--- src/rtl/shift_seq_32.sv ---
// rtl/shift_seq_32.sv - iterative one-bit-per-clock 32-bit shift/rotate unit
//
// Performs shr, shra, shl, ror and rol one bit position per clock under a
// start/busy/done handshake. Opcodes 101-111 and amount 0 complete at once
// with z = a.
//
// Ports:
//   clock   in   rising-edge clock
//   clear   in   asynchronous active-low reset
//   start   in   request, accepted in IDLE or DONE
//   op      in   3-bit operation select
//   a       in   operand, sampled with start
//   amount  in   shift amount 0..31, sampled with start
//   busy    out  high while iterating (registered)
//   done    out  one-cycle completion pulse (registered)
//   z       out  result register, updated only on entry to DONE

module shift_seq_32 #(
    parameter int WIDTH = 32,
    parameter int AMT_W = 5
) (
    input  logic             clock,
    input  logic             clear,
    input  logic             start,
    input  logic [2:0]       op,
    input  logic [WIDTH-1:0] a,
    input  logic [AMT_W-1:0] amount,
    output logic             busy,
    output logic             done,
    output logic [WIDTH-1:0] z
);

    typedef enum logic [1:0] {
        S_IDLE = 2'd0,
        S_RUN  = 2'd1,
        S_DONE = 2'd2
    } state_t;

    localparam logic [2:0] OP_SHR  = 3'd0;
    localparam logic [2:0] OP_SHRA = 3'd1;
    localparam logic [2:0] OP_SHL  = 3'd2;
    localparam logic [2:0] OP_ROR  = 3'd3;
    localparam logic [2:0] OP_ROL  = 3'd4;

    state_t           state_q, state_d;
    logic [WIDTH-1:0] acc_q, acc_d;
    logic [AMT_W-1:0] cnt_q, cnt_d;
    logic [2:0]       op_q, op_d;
    logic [WIDTH-1:0] z_q, z_d;
    logic             busy_q, busy_d;
    logic             done_q, done_d;

    logic             accept;
    logic [WIDTH-1:0] step_val;

    function automatic logic [WIDTH-1:0] step(input logic [WIDTH-1:0] v,
                                              input logic [2:0] o);
        logic [WIDTH-1:0] r;
        case (o)
            OP_SHR:  r = {1'b0, v[WIDTH-1:1]};
            OP_SHRA: r = {v[WIDTH-1], v[WIDTH-1:1]};
            OP_SHL:  r = {v[WIDTH-2:0], 1'b0};
            OP_ROR:  r = {v[0], v[WIDTH-1:1]};
            OP_ROL:  r = {v[WIDTH-2:0], v[WIDTH-1]};
            default: r = v;
        endcase
        return r;
    endfunction

    // start is only honoured when not iterating; in DONE this gives back-to-back issue
    assign accept   = start && (state_q != S_RUN);
    assign step_val = step(acc_q, op_q);

    always_comb begin
        state_d = state_q;
        acc_d   = acc_q;
        cnt_d   = cnt_q;
        op_d    = op_q;
        z_d     = z_q;

        if (accept) begin
            acc_d = a;
            cnt_d = amount;
            op_d  = op;
            if ((amount != '0) && (op <= OP_ROL)) begin
                state_d = S_RUN;
            end else begin
                // nothing to iterate: complete immediately with the operand
                state_d = S_DONE;
                z_d     = a;
            end
        end else begin
            case (state_q)
                S_RUN: begin
                    acc_d = step_val;
                    cnt_d = cnt_q - AMT_W'(1);
                    if (cnt_q == AMT_W'(1)) begin
                        state_d = S_DONE;
                        z_d     = step_val;
                    end
                end
                S_DONE:  state_d = S_IDLE;
                default: state_d = S_IDLE;
            endcase
        end

        // outputs are registered copies of the next-state decode
        busy_d = (state_d == S_RUN);
        done_d = (state_d == S_DONE);
    end

    always_ff @(posedge clock or negedge clear) begin
        if (!clear) begin
            state_q <= S_IDLE;
            acc_q   <= '0;
            cnt_q   <= '0;
            op_q    <= '0;
            z_q     <= '0;
            busy_q  <= 1'b0;
            done_q  <= 1'b0;
        end else begin
            state_q <= state_d;
            acc_q   <= acc_d;
            cnt_q   <= cnt_d;
            op_q    <= op_d;
            z_q     <= z_d;
            busy_q  <= busy_d;
            done_q  <= done_d;
        end
    end

    assign busy = busy_q;
    assign done = done_q;
    assign z    = z_q;

endmodule
--- config.mk ---
export PLATFORM = asap7
export DESIGN_NAME = shift_seq_32
export DESIGN_NICKNAME = d
export VERILOG_FILES = /design/src/rtl/shift_seq_32.sv
export SDC_FILE = /design/constraint.sdc
export NUM_CORES = 1
export LEC_CHECK = 0
export BUFFER_PORTS_ARGS = -buffer_cell BUFx2_ASAP7_75t_R
export CAP_MARGIN = 40
export CORE_ASPECT_RATIO = 2
export CORE_MARGIN = 0.5
export CORE_UTILIZATION = 50
export CORNER = BC
export CTS_BUF_LIST = BUFx16f_ASAP7_75t_R
export DETAILED_ROUTE_END_ITERATION = 7
export PLACE_DENSITY = 0.73
export SYNTH_ARGS = -nofsm -noshare
export SYNTH_HDL_FRONTEND = slang
export SYNTH_SLANG_ARGS = --single-unit
--- constraint.sdc ---
# times in ps, capacitances in fF
create_clock -name clock -period 350 [get_ports clock]
set_input_delay 17.5 -clock clock [delete_from_list [all_inputs] [get_ports clock]]
set_output_delay 17.5 -clock clock [all_outputs]
set_load 0.5 [all_outputs]
--- asap7_excerpts/config.mk ---
# Some lines of asap7/config.mk
# The design's config.mk overrides what is set with ?=.
export DONT_USE_CELLS          = *x1p*_ASAP7* *xp*_ASAP7*
export DONT_USE_CELLS          += SDF* ICG*
export IO_PLACER_H             ?= M4
export IO_PLACER_V             ?= M5
export PLACE_DENSITY ?= 0.60
export MIN_ROUTING_LAYER       ?= M2
export MIN_CLK_ROUTING_LAYER   ?= M4
export MAX_ROUTING_LAYER       ?= M7
--- asap7_excerpts/tech.lef ---
# Some lines of asap7/lef/asap7_tech_1x_201209.lef
LAYER M1
  TYPE ROUTING ;
  DIRECTION VERTICAL ;
  PITCH 0.036 ;
  WIDTH 0.018 ;
END M1
LAYER M2
  TYPE ROUTING ;
  DIRECTION HORIZONTAL ;
  WIDTH 0.018 ;
  PITCH 0.045 0.036 ;
END M2
LAYER M3
  TYPE ROUTING ;
  DIRECTION VERTICAL ;
  PITCH 0.036 ;
  WIDTH 0.018 ;
END M3
LAYER M4
  TYPE ROUTING ;
  DIRECTION HORIZONTAL ;
  PITCH 0.048 ;
  WIDTH 0.024 ;
END M4
LAYER M5
  TYPE ROUTING ;
  DIRECTION VERTICAL ;
  PITCH 0.048 ;
  WIDTH 0.024 ;
END M5
LAYER M6
  TYPE ROUTING ;
  DIRECTION HORIZONTAL ;
  PITCH 0.064 ;
  WIDTH 0.032 ;
END M6
LAYER M7
  TYPE ROUTING ;
  DIRECTION VERTICAL ;
  PITCH 0.064 ;
  WIDTH 0.032 ;
  TYPE ROUTING ;
  DIRECTION VERTICAL ;
END M7
# Some lines of asap7/lef/asap7sc7p5t_28_R_1x_220121a.lef
SITE asap7sc7p5t
  CLASS CORE ;
  SIZE 0.054 BY 0.270 ;
END asap7sc7p5t
--- asap7_excerpts/setRC.tcl ---
# Some lines of asap7/setRC.tcl
# Resistance in kohm and capacitance in fF, per um of wire. Final timing uses extracted values instead.
set_layer_rc -layer M2 -resistance 4.62311E-02 -capacitance 1.84542E-01
set_layer_rc -layer M3 -resistance 3.63251E-02 -capacitance 1.53955E-01
set_layer_rc -layer M4 -resistance 2.03083E-02 -capacitance 1.89434E-01
set_layer_rc -layer M5 -resistance 1.93005E-02 -capacitance 1.71593E-01
set_layer_rc -layer M6 -resistance 1.18619E-02 -capacitance 1.76146E-01
set_layer_rc -layer M7 -resistance 1.25311E-02 -capacitance 1.47030E-01
set_wire_rc -signal -resistance 3.23151E-02 -capacitance 1.73323E-01
set_wire_rc -clock -resistance 5.13971E-02 -capacitance 1.44549E-01
--- asap7_excerpts/cells.lib ---
/* Parts of the Liberty data used for synthesis and timing (excerpt, values as in the source).
   Cells: for some kinds of gate, the type with the most total area after synthesis (run 1). Some
   cells of the worst setup path after layout (run 1) are included. Some of that path's arcs have
   their delay table, in full. The other tables are samples, cut to their first index points. All
   files have the units and conditions of the first. Other cells, attributes and tables are omitted.
   */
/* asap7/lib/NLDM/asap7sc7p5t_AO_RVT_FF_nldm_211120.lib.gz */
library (asap7sc7p5t_AO_RVT_FF_nldm_211120) {
  delay_model : table_lookup;
  capacitive_load_unit (1,ff);
  leakage_power_unit : "1pW";
  time_unit : "1ps";
  voltage_unit : "1V";
  nom_temperature : 0;
  nom_voltage : 0.77;
  operating_conditions (PVT_0P77V_0C) {
    process : 1;
    temperature : 0;
    voltage : 0.77;
  }
  cell (AOI21x1_ASAP7_75t_R) {
    area : 0.11664;
    leakage_power () {
      value : 80.7926;
    }
    pin (Y) {
      direction : output;
      function : "(!A1 * !B) + (!A2 * !B)";
    }
    pin (A1) {
      direction : input;
      capacitance : 1.23979;
      rise_capacitance : 1.22328;
      fall_capacitance : 1.23979;
    }
    pin (A2) {
      direction : input;
      capacitance : 1.08977;
      rise_capacitance : 1.08884;
      fall_capacitance : 1.08977;
    }
    pin (B) {
      direction : input;
      capacitance : 1.24162;
      rise_capacitance : 1.24162;
      fall_capacitance : 1.23913;
    }
  }
}
/* asap7/lib/NLDM/asap7sc7p5t_OA_RVT_FF_nldm_211120.lib.gz */
library (asap7sc7p5t_OA_RVT_FF_nldm_211120) {
  lu_table_template (delay_template_7x7_x1) {
    variable_1 : input_net_transition;
    variable_2 : total_output_net_capacitance;
  }
  cell (OA211x2_ASAP7_75t_R) {
    area : 0.11664;
    leakage_power () {
      value : 109.87;
    }
    pin (Y) {
      direction : output;
      function : "(A1 * B * C) + (A2 * B * C)";
      timing () {
        related_pin : "A1";
        timing_sense : positive_unate;
        timing_type : combinational;
        cell_fall (delay_template_7x7_x1) {
          index_1 ("5, 10, 20, 40, 80, 160, 320");
          index_2 ("1.44, 2.88, 5.76, 11.52, 23.04, 46.08, 92.16");
          values ( \
            "22.3442, 25.1284, 29.6738, 37.3822, 51.3795, 78.402, 132.084", \
            "23.382, 26.1797, 30.7215, 38.4405, 52.4282, 79.4527, 133.122", \
            "25.5373, 28.3181, 32.8476, 40.5566, 54.5544, 81.5686, 135.231", \
            "29.6306, 32.4652, 37.0322, 44.7566, 58.7274, 85.7134, 139.375", \
            "35.9326, 38.8888, 43.6299, 51.5342, 65.6721, 92.6947, 146.304", \
            "45.5305, 48.688, 53.6975, 61.8847, 76.2066, 103.418, 157.27", \
            "60.4809, 63.9684, 69.401, 77.8479, 92.7163, 119.754, 173.453" \
          );
        }
      }
    }
    pin (A1) {
      direction : input;
      capacitance : 0.541166;
      rise_capacitance : 0.536639;
      fall_capacitance : 0.541166;
    }
    pin (A2) {
      direction : input;
      capacitance : 0.570419;
      rise_capacitance : 0.570067;
      fall_capacitance : 0.570419;
    }
    pin (B) {
      direction : input;
      capacitance : 0.437017;
      rise_capacitance : 0.437017;
      fall_capacitance : 0.430291;
    }
    pin (C) {
      direction : input;
      capacitance : 0.447261;
      rise_capacitance : 0.447261;
      fall_capacitance : 0.439142;
    }
  }
}
/* asap7/lib/NLDM/asap7sc7p5t_SIMPLE_RVT_FF_nldm_211120.lib.gz */
library (asap7sc7p5t_SIMPLE_RVT_FF_nldm_250407) {
  lu_table_template (delay_template_7x7) {
    variable_1 : input_net_transition;
    variable_2 : total_output_net_capacitance;
  }
  cell (AND3x1_ASAP7_75t_R) {
    area : 0.08748;
    cell_leakage_power : 64.4823;
    leakage_power () {
      value : 64.4823;
    }
    pin (Y) {
      direction : output;
      function : "(A * B * C)";
      timing () {
        related_pin : "B";
        timing_sense : positive_unate;
        timing_type : combinational;
        cell_fall (delay_template_7x7) {
          index_1 ("5, 10, 20, 40, 80, 160, 320");
          index_2 ("0.72, 1.44, 2.88, 5.76, 11.52, 23.04, 46.08");
          values ( \
            "10.8454, 12.7687, 16.2732, 23.0114, 36.3537, 62.9726, 116.187", \
            "12.4947, 14.4225, 17.9346, 24.6822, 38.0235, 64.6579, 117.846", \
            "15.1641, 17.1399, 20.6945, 27.4595, 40.8074, 67.4398, 120.656", \
            "18.8253, 20.8739, 24.4796, 31.3095, 44.6898, 71.3303, 124.556", \
            "23.7961, 25.9827, 29.6995, 36.5348, 49.9516, 76.6441, 129.84", \
            "30.5051, 32.9509, 36.8865, 43.797, 57.201, 83.882, 137.18", \
            "39.6131, 42.4419, 46.8065, 54.0405, 67.4472, 94.164, 147.423" \
          );
        }
      }
    }
    pin (A) {
      direction : input;
      capacitance : 0.653322;
      rise_capacitance : 0.652422;
      fall_capacitance : 0.653322;
    }
    pin (B) {
      direction : input;
      capacitance : 0.612447;
      rise_capacitance : 0.612447;
      fall_capacitance : 0.601276;
    }
    pin (C) {
      direction : input;
      capacitance : 0.645417;
      rise_capacitance : 0.645417;
      fall_capacitance : 0.633478;
    }
  }
  cell (NAND2x1_ASAP7_75t_R) {
    area : 0.08748;
    cell_leakage_power : 73.0228;
    leakage_power () {
      value : 73.0228;
    }
    pin (Y) {
      direction : output;
      function : "(!A) + (!B)";
    }
    pin (A) {
      direction : input;
      capacitance : 1.07898;
      rise_capacitance : 1.07898;
      fall_capacitance : 1.04531;
    }
    pin (B) {
      direction : input;
      capacitance : 1.08055;
      rise_capacitance : 1.07894;
      fall_capacitance : 1.08055;
    }
  }
  cell (OR4x1_ASAP7_75t_R) {
    area : 0.10206;
    pin (Y) {
      direction : output;
      function : "(A) + (B) + (C) + (D)";
      timing () {
        related_pin : "B";
        timing_sense : positive_unate;
        timing_type : combinational;
        cell_fall (delay_template_7x7) {
          index_1 ("5, 10, 20, 40, 80, 160, 320");
          index_2 ("0.72, 1.44, 2.88, 5.76, 11.52, 23.04, 46.08");
          values ( \
            "23.7375, 26.6206, 31.3224, 39.2383, 53.3601, 80.29, 133.599", \
            "24.6858, 27.5613, 32.2623, 40.1823, 54.3012, 81.2437, 134.549", \
            "26.8262, 29.6945, 34.3977, 42.3257, 56.4516, 83.3903, 136.705", \
            "30.6761, 33.656, 38.4304, 46.4657, 60.6175, 87.5741, 140.866", \
            "36.7553, 39.7957, 44.6894, 52.8877, 67.3359, 94.4555, 147.783", \
            "47.0093, 50.2154, 55.2873, 63.6032, 78.1147, 105.36, 159.013", \
            "63.9752, 67.4709, 72.9623, 81.5975, 96.3486, 123.581, 177.147" \
          );
        }
      }
    }
    pin (A) {
      direction : input;
      capacitance : 0.65693;
      rise_capacitance : 0.65693;
      fall_capacitance : 0.65538;
    }
    pin (B) {
      direction : input;
      capacitance : 0.613645;
      rise_capacitance : 0.602144;
      fall_capacitance : 0.613645;
    }
    pin (C) {
      direction : input;
      capacitance : 0.612334;
      rise_capacitance : 0.599666;
      fall_capacitance : 0.612334;
    }
    pin (D) {
      direction : input;
      capacitance : 0.630443;
      rise_capacitance : 0.61667;
      fall_capacitance : 0.630443;
    }
  }
}
/* asap7/lib/NLDM/asap7sc7p5t_SEQ_RVT_FF_nldm_220123.lib */
library (asap7sc7p5t_SEQ_RVT_FF_nldm_220123) {
  power_lut_template (passive_power_template_7x1) {
    variable_1 : input_transition_time;
  }
  cell (DFFASRHQNx1_ASAP7_75t_R) {
    area : 0.37908;
    leakage_power () {
      value : 190.671;
    }
    pin (QN) {
      direction : output;
      function : "IQN";
    }
    pin (CLK) {
      direction : input;
      capacitance : 0.503152;
      rise_capacitance : 0.503152;
      fall_capacitance : 0.502958;
      internal_power () {
        when : "(!D * !RESETN * !SETN * !QN)";
        rise_power (passive_power_template_7x1) {
          index_1 ("5, 10, 20");
          values ( \
            "0.3345, 0.32966, 0.324972" \
          );
        }
      }
    }
    pin (D) {
      direction : input;
      capacitance : 0.623429;
      rise_capacitance : 0.623429;
      fall_capacitance : 0.620511;
    }
    pin (RESETN) {
      direction : input;
      capacitance : 0.802909;
      rise_capacitance : 0.802909;
      fall_capacitance : 0.800303;
    }
    pin (SETN) {
      direction : input;
      capacitance : 1.16446;
      rise_capacitance : 1.16211;
      fall_capacitance : 1.16446;
    }
    ff (IQN,IQNN) {
      clear : "!SETN";
      clocked_on : "CLK";
      next_state : "!D";
      preset : "!RESETN";
    }
  }
}
# --- Use of the excerpt's cells after synthesis (run 1) ---
synth_cell_usage:
  columns: ["cell", "count", "total_area_um2"]
  rows:
  - ["DFFASRHQNx1", 74, 28.052]
  - ["AND3x1", 93, 8.136]
  - ["AOI21x1", 62, 7.232]
  - ["OA211x2", 30, 3.499]
  - ["NAND2x1", 37, 3.237]
  - ["OR4x1", 31, 3.164]
  - ["other types (22)", 167, 13.355]
  - ["all cells", 494, 66.674]

# --- Worst setup path after layout (run 1), arc by arc ---
# With extracted wires. A load is pins plus wire; the timer also models wire resistance, so a delay can differ from the table's value at that load.
layout_launch:
  path_type: "flip-flop to flip-flop"
  launch_clk_at_ps: 35.9
layout_path_arcs:
  columns: ["cell", "arc", "edges", "input_wire_delay_ps", "in_slew_ps", "fanout", "load_cap_fF", "arc_delay_ps", "out_arrival_ps"]
  rows:
  - ["DFFASRHQNx1", "CLK->QN", "rise->rise", 0.0, 8.3, 20, 16.72, 85.9, 121.8]
  - ["INVx1", "A->Y", "rise->fall", 1.2, 111.8, 31, 22.45, 85.1, 208.1]
  - ["OA211x2", "A1->Y", "fall->fall", 8.0, 138.5, 1, 0.68, 41.3, 257.4]
  - ["OR4x1", "B->Y", "fall->fall", 0.0, 11.2, 2, 1.72, 28.6, 286.1]
  - ["AND3x1", "B->Y", "fall->fall", 0.2, 16.7, 1, 1.32, 15.9, 302.1]
  - ["AOI21x1", "B->Y", "fall->rise", 0.1, 9.7, 1, 0.67, 8.8, 311.0]
layout_capture:
  arrival_time_ps: 311.1
  t_required_ps: 371.4
  slack_ps: 60.4

==> Implementation_results.wiki, run 1 <==
{| class="wikitable"
! Metric !! Value
|-
| Basic-gate share of the synthesized area counting and, or, nand and nor cells || 27.62%
|-
| Die ar. || 158.8 um2
|-
| Unrepaired setup endpoints after global routing || false
|-
| Count of endpoints failing hold in the final timing report || 0
|-
| Avg Vias per Cell || 6.811
|-
| Xor and xnor area share after synthesis || 0.2405%
|-
| Post-Syn Instances || 494
|-
| Slew @ Worst Pin || 154.7 ps
|-
| Amount of wire on M4 after detailed routing || 95 um
|-
| Most area-hungry cell type in the Yosys netlist || DFFASRHQNx1_ASAP7_75t_R
|-
| Final Core Density || 61.28%
|-
| Num CTS Buffers || 9
|-
| Final Instance Area || 80.41 um2
|-
| Depth of the worst register-to-register path || 5
|-
| Max_slew headroom || 51.66%
|-
| Vertical die dimension || 17.33 um
|-
| Switching Fraction || 39.67%
|-
| Startpoint of the lowest-slack register-to-register path || op_q[0]
|-
| Sequential share of power || 32.4%
|-
| Final Instance Count excl. Fillers || 751
|-
| Remaining design rule violation count || 0
|-
| Clk root buf || BUFx16f_ASAP7_75t_R
|-
| Fraction of synthesized cell area taken by the top area cell type || 42.07%
|-
| Combinational share of power || 51.4%
|-
| Number of vias after detailed routing || 5115
|-
| Total wirelength of the detailed-routed design || 1313 um
|-
| Number of global-route vias before repair || 4806
|-
| Footprint of the multi-input gates || 32.75 um2
|-
| Count of state elements after synthesis || 74
|-
| Leakage component of the power || 43.84 nW
|-
| Count of H-tree levels built during CTS || 3
|-
| HPWL reported at the end of detailed placement || 936.1 um
|-
| DRC violation total after the first TritonRoute iteration || 135
|-
| Crit path largest cell delay || 86 ps
|-
| Cell Count Post-Placement || 732
|-
| Worst min path class || input pin to async pin
|-
| Worst reg2reg setup slack || 60 ps
|-
| Area added between synthesis and finish || 20.60%
|-
| Signal arrival time at the worst endpoint || 311 ps
|-
| Setup CP Type || flop to flop
|-
| M2 WL || 460 um
|-
| Share of async-settable or async-resettable flops after synthesis || 100.0%
|-
| Std-Cell Rows || 60
|-
| Syn Area/Cell || 0.1350 um2
|-
| GR Overflow Total || 0
|-
| Fraction of the mapped netlist area in compound gates || 21.26%
|-
| Warnings, synthesis || 1
|-
| Count of input and output buffers || 76
|-
| Switch Pwr || 0.9406 mW
|-
| Clock-pin transition on the worst setup and hold timing paths || 8 ps
|-
| M3 routed WL || 725 um
|-
| Launching element type of the critical path || flop
|-
| Critical Path Start || op_q[0]
|-
| Period utilisation layout || 82.75%
|-
| Initial cell density of the core || 50.81%
|-
| Total Neg Setup Slack || 0 ps
|-
| Critical register-to-register path endpoint || z[23]
|-
| Netlist area before placement || 66.67 um2
|-
| Leading register cell type out of synthesis || DFFASRHQNx1_ASAP7_75t_R
|-
| Status || finished clean
|-
| Combinational family with the most area after synthesis || simple AND/OR/NAND/NOR gates
|-
| Remaining antenna violation count after routing || 0
|-
| Floorplan Core Area || 131.2 um2
|-
| Clock Tree Buf Depth || 2
|-
| Max Fanout on Critical Path || 31
|-
| Sequential cell area || 28.05 um2
|-
| Part of the Yosys area used for sequential elements || 42.07%
|-
| Number of fill cells in the layout || 758
|-
| Final routed wire length divided by cell count || 1.748 um
|-
| Post-route worst hold slack || 3.201 ps
|-
| Count of different cell masters after synthesis || 28
|-
| Worst clock skew || 4.118 ps
|-
| CTS tree || done
|-
| Routability Congestion || 0.5401
|-
| Final number of setup-violating endpoints || 0
|-
| Post-synthesis share of cell area spent on full adders, half adders and majority gates || 0%
|-
| Dominant cells by area after synthesis || DFFASRHQNx1_ASAP7_75t_R (42%), AND3x1_ASAP7_75t_R (12%), AOI21x1_ASAP7_75t_R (11%)
|-
| Net count, final || 669
|-
| I/O pin count || 77
|-
| Pwr per Cell Area || 29490 nW/um2
|-
| Leading cell types by count after synthesis || AND3x1_ASAP7_75t_R (93), DFFASRHQNx1_ASAP7_75t_R (74), AOI21x1_ASAP7_75t_R (62)
|-
| Wire length of the first global-routing pass || 2186 um
|-
| Maximum frequency from static timing analysis || 3453 MHz
|-
| Crit. End Element || flop
|-
| Clock share of power || 16.2%
|-
| Fraction of final layout cells sized beyond drive strength 1 || 29.32%
|-
| Number of max-slew violations in the final report || 0
|-
| Period minus WS final || 289.6 ps
|-
| Cell breakdown of the critical path || INVx1 -> OA211x2 -> OR4x1 -> AND3x1 -> AOI21x1
|-
| Worst skew pair latency || 38 ps
|-
| CTS-repair resized insts || 0
|-
| Pin count of the biggest net entering global routing || 37
|-
| Power Internal || 1.431 mW
|-
| DR pass1 iterations || 4
|-
| Placement Cell Area || 76.84 um2
|-
| Max-cap violations || 0
|-
| Global-route usage over all layers || 10.37%
|-
| Ant diodes || 0
|-
| Worst vdd ir || 7.277 mV
|-
| Most repeated cell in the gate-level netlist after synthesis || AND3x1_ASAP7_75t_R
|-
| Standard cell with the maximum stage delay on the critical path || DFFASRHQNx1_ASAP7_75t_R
|-
| Sinks on Clock Net || 74
|-
| Die boundary width || 9.165 um
|-
| Required time at the endpoint of the critical path || 371 ps
|}
sequential cells by signal, indices dropped and copies added, names as in the netlist:
| register | count |
|---|---|
| state_q | 1 |
| done | 1 |
| cnt_q | 5 |
| z | 32 |
| op_q | 3 |
| acc_q | 32 |
repair_timing:
action	4_1_cts	5_1_grt
hold endpoints to repair	26	0
setup buffers	0	0
hold buffers	3	0
layer usage:
metal	vias up	track usage, %	share of wire [%]
M2	2822	22.64	35
M4	50	2.073	7.2
M5	0	2.927	2.4
M1	1917	-	-
M7	-	0	0
M3	326	22.75	55
M6	0	0	0
critical path: cells and delay by family (launching register included):
| kind | cells | cell delay, ps |
|---|---|---|
| compound gates | 2 | 50 |
| buf+inv | 1 | 85 |
| flops | 1 | 86 |
| simple gates | 2 | 45 |
layout make-up:
type | instances | area share, %
Sequential cell | 74 | 34.89
Tap cell | 120 | 4.352
Inverter | 46 | 2.611
Timing Repair Buffer | 92 | 9.229
Clock inverter | 7 | 0.5802
Multi-Input combinational cell | 329 | 40.73
Clock buffer | 9 | 3.590
Tie cell | 74 | 4.025
power by group through the flow:
stage / combinational (mW) / clock [mW] / sequential (mW)
after detailed placement: 1.21 / 0 / 0.775
final: 1.22 / 0.384 / 0.769
after CTS: 1.22 / 0.387 / 0.769
after global routing: 1.27 / 0.396 / 0.782
after floorplan: 1.12 / 0 / 0.715
after global placement: 1.19 / 0 / 0.772
how the worst max path moves through the flow:
stage,end,slack [ps]
after global placement,z[24],72
final,z[23],60
after global routing,z[24],54
after detailed placement,z[24],69
after CTS,z[19],69
after floorplan,acc_q[0],163
through the flow:
| step | total power [mW] | worst slack, ps |
|---|---|---|
| CTS | 2.372 | 68.71 |
| finish | 2.371 | 60.37 |
| detailed placement | 1.987 | 68.78 |
| global placement | 1.958 | 71.88 |
| floorplan | 1.831 | 162.7 |
| global route | 2.449 | 54.21 |
logic make-up (layout without fill, tap and decap cells):
logic type                after synthesis  after routing
and+or+nand+nor                       204            204
other                                   1             74
DFF                                    74             74
xor gates and xnor gates                1              1
AOI/OAI and AO/OA                     124            124
buffers and inverters                  90            154
placed cells by master, fill, tap and decap left out, drive strengths merged:
cell       count
AND3          93
OAI21          4
INV           53
OR5            2
AO221          3
XOR2           1
AND2          37
OR2            1
AO32           4
OR3            2
NAND2         37
DFFASRHQN     74
AOI211         1
AO21          13
BUF          101
AOI21         62
NOR2           1
TIEHI         74
OA21           6
OR4           31
OA211         30
OAI22          1
(Power assumes the default switching activity.)
==> run 2: changes to the inputs <==
Settings changed: ABC_AREA from default to 1, PLACE_DENSITY 0.73 to 0.72.
Clock period 350 ps to 301 ps, I/O delays scaled along.
==> Implementation_results.wiki, run 2 <==
{| class="wikitable"
! Metric !! Value
|-
| Status || finished clean
|-
| Crit. End Element || flop
|-
| Count of input and output buffers || 76 (unchanged)
|-
| CTS-repair resized insts || 0 (unchanged)
|-
| Number of fill cells in the layout || 838 (+11%)
|-
| Post-CTS Setup Bufs || 0 (unchanged)
|-
| Clk root buf || BUFx16f_ASAP7_75t_R
|-
| Count of endpoints failing hold in the final timing report || 0 (unchanged)
|-
| Area added between synthesis and finish || 19.62%
|-
| Cell Count Post-Placement || 813 (+11%)
|-
| Wire length of the first global-routing pass || 2417 um (+11%)
|-
| Standard cell with the maximum stage delay on the critical path || DFFASRHQNx1_ASAP7_75t_R
|-
| Most repeated cell in the gate-level netlist after synthesis || OAI21x1_ASAP7_75t_R
|-
| Avg Vias per Cell || 6.147 (-9.7%)
|-
| Global-route usage over all layers || 11.19% (+0.82 points)
|-
| Initial cell density of the core || 50.93% (+0.12 points)
|-
| Cell breakdown of the critical path || INVx2 -> NOR2x1 -> NOR2x2 -> BUFx6f -> BUFx3 -> OAI21x1 -> OAI21x1
|-
| Number of vias after detailed routing || 5145 (+0.59%)
|-
| Remaining antenna violation count after routing || 0 (unchanged)
|-
| Dominant cells by area after synthesis || DFFASRHQNx1_ASAP7_75t_R (38%), OAI21x1_ASAP7_75t_R (15%), AOI21x1_ASAP7_75t_R (11%)
|-
| Final number of setup-violating endpoints || 0 (unchanged)
|-
| Num CTS Buffers || 9 (unchanged)
|-
| Std-Cell Rows || 63 (+5.0%)
|-
| Unrepaired setup endpoints after global routing || false
|-
| Placement Cell Area || 84.55 um2 (+10%)
|-
| Post-Syn Instances || 560 (+13%)
|-
| Worst min path class || input pin to flop
|-
| Period utilisation layout || 84.93% (+2.2 points)
|-
| Remaining design rule violation count || 0 (unchanged)
|-
| Depth of the worst register-to-register path || 7 (+2)
|-
| Final routed wire length divided by cell count || 1.754 um (+0.32%)
|-
| Launching element type of the critical path || flop
|-
| Signal arrival time at the worst endpoint || 286 ps (-25 ps)
|-
| Final Instance Area || 88.43 um2 (+10%)
|-
| Count of H-tree levels built during CTS || 3 (unchanged)
|-
| Floorplan Core Area || 145.1 um2 (+11%)
|-
| Leading register cell type out of synthesis || DFFASRHQNx1_ASAP7_75t_R
|-
| Required time at the endpoint of the critical path || 331 ps (-40 ps)
|-
| Setup CP Type || flop to flop
|-
| Share of async-settable or async-resettable flops after synthesis || 100.0% (unchanged)
|-
| Fraction of synthesized cell area taken by the top area cell type || 37.95% (-4.1 points)
|-
| CTS tree || done
|-
| Leading cell types by count after synthesis || OAI21x1_ASAP7_75t_R (98), AND2x2_ASAP7_75t_R (76), DFFASRHQNx1_ASAP7_75t_R (74)
|-
| Die ar. || 174.6 um2 (+9.9%)
|-
| Total Neg Setup Slack || 0 ps (unchanged)
|-
| Max-cap violations || 0 (unchanged)
|-
| DRC violation total after the first TritonRoute iteration || 53 (-61%)
|-
| Syn Area/Cell || 0.1320 um2 (-2.2%)
|-
| Commonest non-fill, non-tap cell in the layout || OAI21x1_ASAP7_75t_R
|-
| Max Fanout on Critical Path || 46 (+48%)
|-
| Count of different cell masters after synthesis || 27 (-3.6%)
|-
| Total wirelength of the detailed-routed design || 1468 um (+12%)
|-
| Leakage component of the power || 42.50 nW (-3.1%)
|-
| DR pass1 iterations || 2 (-2)
|-
| Final Instance Count excl. Fillers || 837 (+11%)
|-
| Net count, final || 750 (+12%)
|-
| Worst skew pair latency || 39 ps (about the same)
|-
| Maximum frequency from static timing analysis || 3912 MHz (+13%)
|-
| Cell occurring most often along the worst timing path || OAI21x1_ASAP7_75t_R
|-
| Netlist area before placement || 73.92 um2 (+11%)
|-
| Period minus WS final || 255.6 ps (-33.99 ps)
|-
| Die boundary width || 9.597 um (+4.7%)
|-
| Ant diodes || 0 (unchanged)
|-
| GR Overflow Total || 0 (unchanged)
|-
| Clock-pin transition on the worst setup and hold timing paths || 12 ps (+4 ps)
|-
| Routability Congestion || 0.5418 (+0.31%)
|-
| Crit path largest cell delay || 47 ps (-39 ps)
|-
| Part of the Yosys area used for sequential elements || 37.95% (-4.1 points)
|-
| Pwr per Cell Area || 34050 nW/um2 (+15%)
|-
| Count of state elements after synthesis || 74 (unchanged)
|-
| Slew @ Worst Pin || 128.6 ps (-26.06 ps)
|-
| Number of global-route vias before repair || 5160 (+7.4%)
|-
| Clock Tree Buf Depth || 2 (unchanged)
|-
| Fraction of final layout cells sized beyond drive strength 1 || 29.96% (+0.64 points)
|-
| Vertical die dimension || 18.19 um (+5.0%)
|-
| Warnings, synthesis || 1 (unchanged)
|-
| Worst vdd ir || 9.492 mV (+30%)
|-
| Worst Hold Path Cells || 4
|-
| Most area-hungry cell type in the Yosys netlist || DFFASRHQNx1_ASAP7_75t_R
|-
| Commonest cells after routing, fill and taps aside || OAI21x1_ASAP7_75t_R (98), BUFx2_ASAP7_75t_R (85), AND2x2_ASAP7_75t_R (76)
|-
| Worst clock skew || 4.453 ps (+0.3345 ps)
|-
| Sinks on Clock Net || 74 (unchanged)
|-
| I/O pin count || 77 (unchanged)
|-
| Pin count of the biggest net entering global routing || 65 (+76%)
|-
| HPWL reported at the end of detailed placement || 1039 um (+11%)
|-
| Number of max-slew violations in the final report || 0 (unchanged)
|-
| Max_slew headroom || 59.81% (+8.1 points)
|}
## run 2: cell count changes after synthesis, sizes merged, moves of 28 or more
cell	previous run	this run
INV	46	76
AND2	37	77
OR4	31	0
OA211	30	2
AND3	93	0
OAI21	4	98
NOR2	1	60
## run 2: power by group
part           switching, mW  internal, mW  total [mW]  leakage (nW)
Combinational           1.06         0.669        1.73          30.7
Clock                  0.162         0.276       0.438          3.11
Sequential             0.174         0.667       0.840          8.69
## run 2: routing by layer
metal	track usage, %	routed length [um]	vias up
M1	-	-	1992
M2	22.59	476	2870
M3	25.79	844	236
M4	1.857	99	47
M5	3.664	48	0
M6	0	0	0
M7	0	0	-
## run 2: final timing paths
kind | from | to | slack [ps]
worst max-delay path | done | z[12] | 45
worst min-delay path | a[14] | z[14] | 2
worst max register to register | done | z[12] | 45
worst min register to register | z[26] | z[26] | 45
max in group asynchronous | clear | z[31] | 261
min in group asynchronous | clear | z[9] | 6
## run 2: critical path: cells and delay by family, from the launching register on
family          cells  cell delay (ps)
compound gates      2               23
buf+inv             3               76
simple gates        2               59
flops               1               47
## run 2: final cells by class
type / count / area [um2] / share of cell area (%)
clock inverters: 6 / 0.3353 / 0.3792
repair buffers: 98 / 7.684 / 8.689
inverters: 76 / 3.397 / 3.842
clock buffers: 9 / 2.887 / 3.265
well taps: 126 / 3.674 / 4.155
multi-input cells: 374 / 39.16 / 44.29
tie cells: 74 / 3.237 / 3.660
flip-flops and latches: 74 / 28.05 / 31.72
## run 2: logic make-up after synthesis
logic type / Yosys count / synth area share [%]
simple gates: 184 / 23.14
xor+xnor: 2 / 0.4339
other cells: 1 / 0.05917
flops: 74 / 37.95
buf+inv: 111 / 9.093
compound gates: 188 / 29.33
## run 2: repair_timing
| item | CTS | global route |
|---|---|---|
| hold buffers | 9 | 0 |
| endpoints found under the setup margin | 0 | 0 |
| endpoints found under the hold margin | 18 | 0 |
## run 2: metrics by stage
stage | util, % | power, mW | setup WS, ps | hold WS (ps)
after CTS | 60.93 | 3.022 | 67.87 | 0.01718
final | 60.93 | 3.011 | 45.36 | 2.009
after detailed placement | 58.26 | 2.578 | 68.62 | 19.42
after global routing | 60.93 | 3.120 | 53.41 | 2.352
after floorplan | - | 2.375 | 101.4 | -1.854
after global placement | 58.26 | 2.554 | 75.08 | 19.48
==> run 3: changes to the inputs <==
Settings changed: PLACE_DENSITY 0.72 to 0.75.
Clock period 301 ps to 220 ps, I/O delays scaled along.
==> Implementation_results.wiki, run 3 (synthesis results as in run 2) <==
{| class="wikitable"
! Metric !! Value
|-
| Status || complete, but fails checks
|-
| Failing checks || negative setup slack
|-
| Unrepaired setup endpoints after global routing || false
|-
| Commonest cells after routing, fill and taps aside || BUFx2_ASAP7_75t_R (104), OAI21x1_ASAP7_75t_R (98), AND2x2_ASAP7_75t_R (76)
|-
| Signal arrival time at the worst endpoint || 248 ps (-38 ps)
|-
| Startpoint of the lowest-slack register-to-register path || done
|-
| Standard cell with the maximum stage delay on the critical path || DFFASRHQNx1_ASAP7_75t_R
|-
| Worst Hold Path Cells || 4 (unchanged)
|-
| Cell breakdown of the critical path || INVx2 -> NOR2x1 -> NOR2x2 -> BUFx6f -> AND2x2 -> AOI21x1
|-
| Global-route usage over all layers || 10.93% (-0.26 points)
|-
| Clk root buf || BUFx16f_ASAP7_75t_R
|-
| Die ar. || 174.6 um2 (unchanged)
|-
| Final Instance Area || 90.15 um2 (+1.9%)
|-
| Worst vdd ir || 19.31 mV (+100%)
|-
| HPWL reported at the end of detailed placement || 1041 um (+0.20%)
|-
| Number of vias after detailed routing || 5201 (+1.1%)
|-
| Ant diodes || 0 (unchanged)
|-
| Final Power || 4.160 mW (+38%)
|-
| Routability Congestion || 0.5451 (+0.61%)
|-
| Fraction of final layout cells sized beyond drive strength 1 || 32.33% (+2.4 points)
|-
| Worst min path class || input pin to flop
|-
| Vertical die dimension || 18.19 um (unchanged)
|-
| DR pass1 iterations || 3 (+1)
|-
| Crit path largest cell delay || 46 ps (about the same)
|-
| Slew @ Worst Pin || 130.6 ps (+1.959 ps)
|-
| Worst clock skew || 3.258 ps (-1.194 ps)
|-
| Placement Cell Area || 84.67 um2 (+0.14%)
|-
| Pin count of the biggest net entering global routing || 56 (-14%)
|-
| Clock Tree Buf Depth || 2 (unchanged)
|-
| Depth of the worst register-to-register path || 6 (-1)
|-
| Setup CP Type || flop to flop
|-
| Total Neg Setup Slack || -40.10 ps (-40.10 ps)
|-
| Remaining antenna violation count after routing || 0 (unchanged)
|-
| Maximum frequency from static timing analysis || 4417 MHz (+13%)
|-
| Worst reg2reg setup slack || -6 ps (-52 ps)
|-
| Pwr per Cell Area || 46150 nW/um2 (+36%)
|-
| Num CTS Buffers || 9 (unchanged)
|-
| Final number of setup-violating endpoints || 10 (+10)
|-
| Net count, final || 771 (+2.8%)
|-
| Floorplan Core Area || 145.1 um2 (unchanged)
|-
| Remaining design rule violation count || 0 (unchanged)
|-
| DRC violation total after the first TritonRoute iteration || 58 (+9.4%)
|-
| Crit. End Element || flop
|-
| Initial cell density of the core || 50.93% (unchanged)
|-
| Sum of buffers and inverters on the critical path || 2 (-1)
|-
| Sinks on Clock Net || 74 (unchanged)
|-
| Number of global-route vias before repair || 5220 (+1.2%)
|-
| CTS-repair resized insts || 0 (unchanged)
|-
| Max Fanout on Critical Path || 54 (+17%)
|-
| Worst skew pair latency || 38 ps (about the same)
|-
| Count of input and output buffers || 76 (unchanged)
|-
| Count of H-tree levels built during CTS || 3 (unchanged)
|-
| Min-Delay Endpoint || acc_q[22]
|-
| Total wirelength of the detailed-routed design || 1446 um (-1.5%)
|-
| Die boundary width || 9.597 um (unchanged)
|-
| Critical register-to-register path endpoint || acc_q[2]
|-
| Clock-pin transition on the worst setup and hold timing paths || 9 ps (-3 ps)
|-
| Hold path start || a[22]
|-
| Final Worst Setup Slack || -6.384 ps (-51.74 ps)
|-
| Std-Cell Rows || 63 (unchanged)
|-
| Number of max-slew violations in the final report || 0 (unchanged)
|-
| Count of endpoints failing hold in the final timing report || 0 (unchanged)
|-
| Max-cap violations || 0 (unchanged)
|-
| Launching element type of the critical path || flop
|-
| Avg Vias per Cell || 6.055 (-1.5%)
|-
| Max_slew headroom || 59.19% (-0.61 points)
|-
| Commonest non-fill, non-tap cell in the layout || BUFx2_ASAP7_75t_R
|-
| Leakage component of the power || 43.65 nW (+2.7%)
|-
| Period utilisation layout || 102.9% (+18 points)
|-
| Wire length of the first global-routing pass || 2379 um (-1.6%)
|-
| GR Overflow Total || 0 (unchanged)
|-
| Required time at the endpoint of the critical path || 241 ps (-90 ps)
|-
| Kind of cell with the highest combined delay on the critical path || simple AND/OR/NAND/NOR gates
|-
| Number of fill cells in the layout || 795 (-5.1%)
|-
| I/O pin count || 77 (unchanged)
|-
| CTS tree || done
|-
| Period minus WS final || 226.4 ps (-29.26 ps)
|-
| Area added between synthesis and finish || 21.95%
|-
| Final routed wire length divided by cell count || 1.683 um (-4.0%)
|}
==> run 3: worst min-delay path, stage by stage <==
cell and delay [ps]:
BUFx2_ASAP7_75t_R 10, AND2x2_ASAP7_75t_R 13, AOI21x1_ASAP7_75t_R 9, AOI21x1_ASAP7_75t_R 7
==> run 3: worst max path at each step <==
stage	end	startpoint	cells after the start	slack [ps]
after detailed placement	z[7]	op_q[1]	6	18
after global placement	z[0]	done	8	21
final	acc_q[2]	done	6	-6
after floorplan	z[10]	op_q[2]	9	20
after global routing	acc_q[11]	done	6	5
after CTS	z[7]	op_q[1]	6	15
==> run 3: layout make-up <==
type	count	area (um2)	area share [%]
Multi-Input combinational cell	374	39.16	43.44
Sequential cell	74	28.05	31.12
Timing Repair Buffer	119	9.185	10.19
Tap cell	126	3.674	4.076
Inverter	76	3.397	3.768
Tie cell	74	3.237	3.590
Clock buffer	9	2.887	3.202
Clock inverter	7	0.5540	0.6146
==> run 3: per-stage QoR <==
step | hold slack [ps] | std cells | utilization, % | setup WS (ps)
after CTS | 0.06347 | 858 | 62.07 | 14.83
after global placement | 21.58 | 815 | 58.34 | 21.04
after global routing | 0.8225 | 859 | 62.12 | 4.901
final | 1.536 | 859 | 62.12 | -6.384
after floorplan | -5.904 | 633 | - | 20.39
after detailed placement | 22.64 | 815 | 58.34 | 18.22
==> run 3: per-layer routing <==
metal | global-route usage, % | vias to the layer above | routed length (um)
M1 | - | 2035 | -
M2 | 21.51 | 2880 | 453
M3 | 25.72 | 234 | 848
M4 | 2.387 | 52 | 106
M5 | 2.903 | 0 | 38
M6 | 0 | 0 | 0
M7 | 0 | - | 0
==> run 3: power breakdown <==
group	switching (mW)	internal [mW]	leakage, nW
Sequential	0.231	0.912	8.69
Clock	0.243	0.387	3.33
Combinational	1.46	0.925	31.6
Total	1.94	2.22	43.6
==> run 3: what timing repair did <==
| action | CTS | global route |
|---|---|---|
| setup buffers | 0 | 0 |
| hold buffers | 27 | 1 |
| hold endpoints to repair | 59 | 2 |
| endpoints found under the setup margin | 0 | 0 |
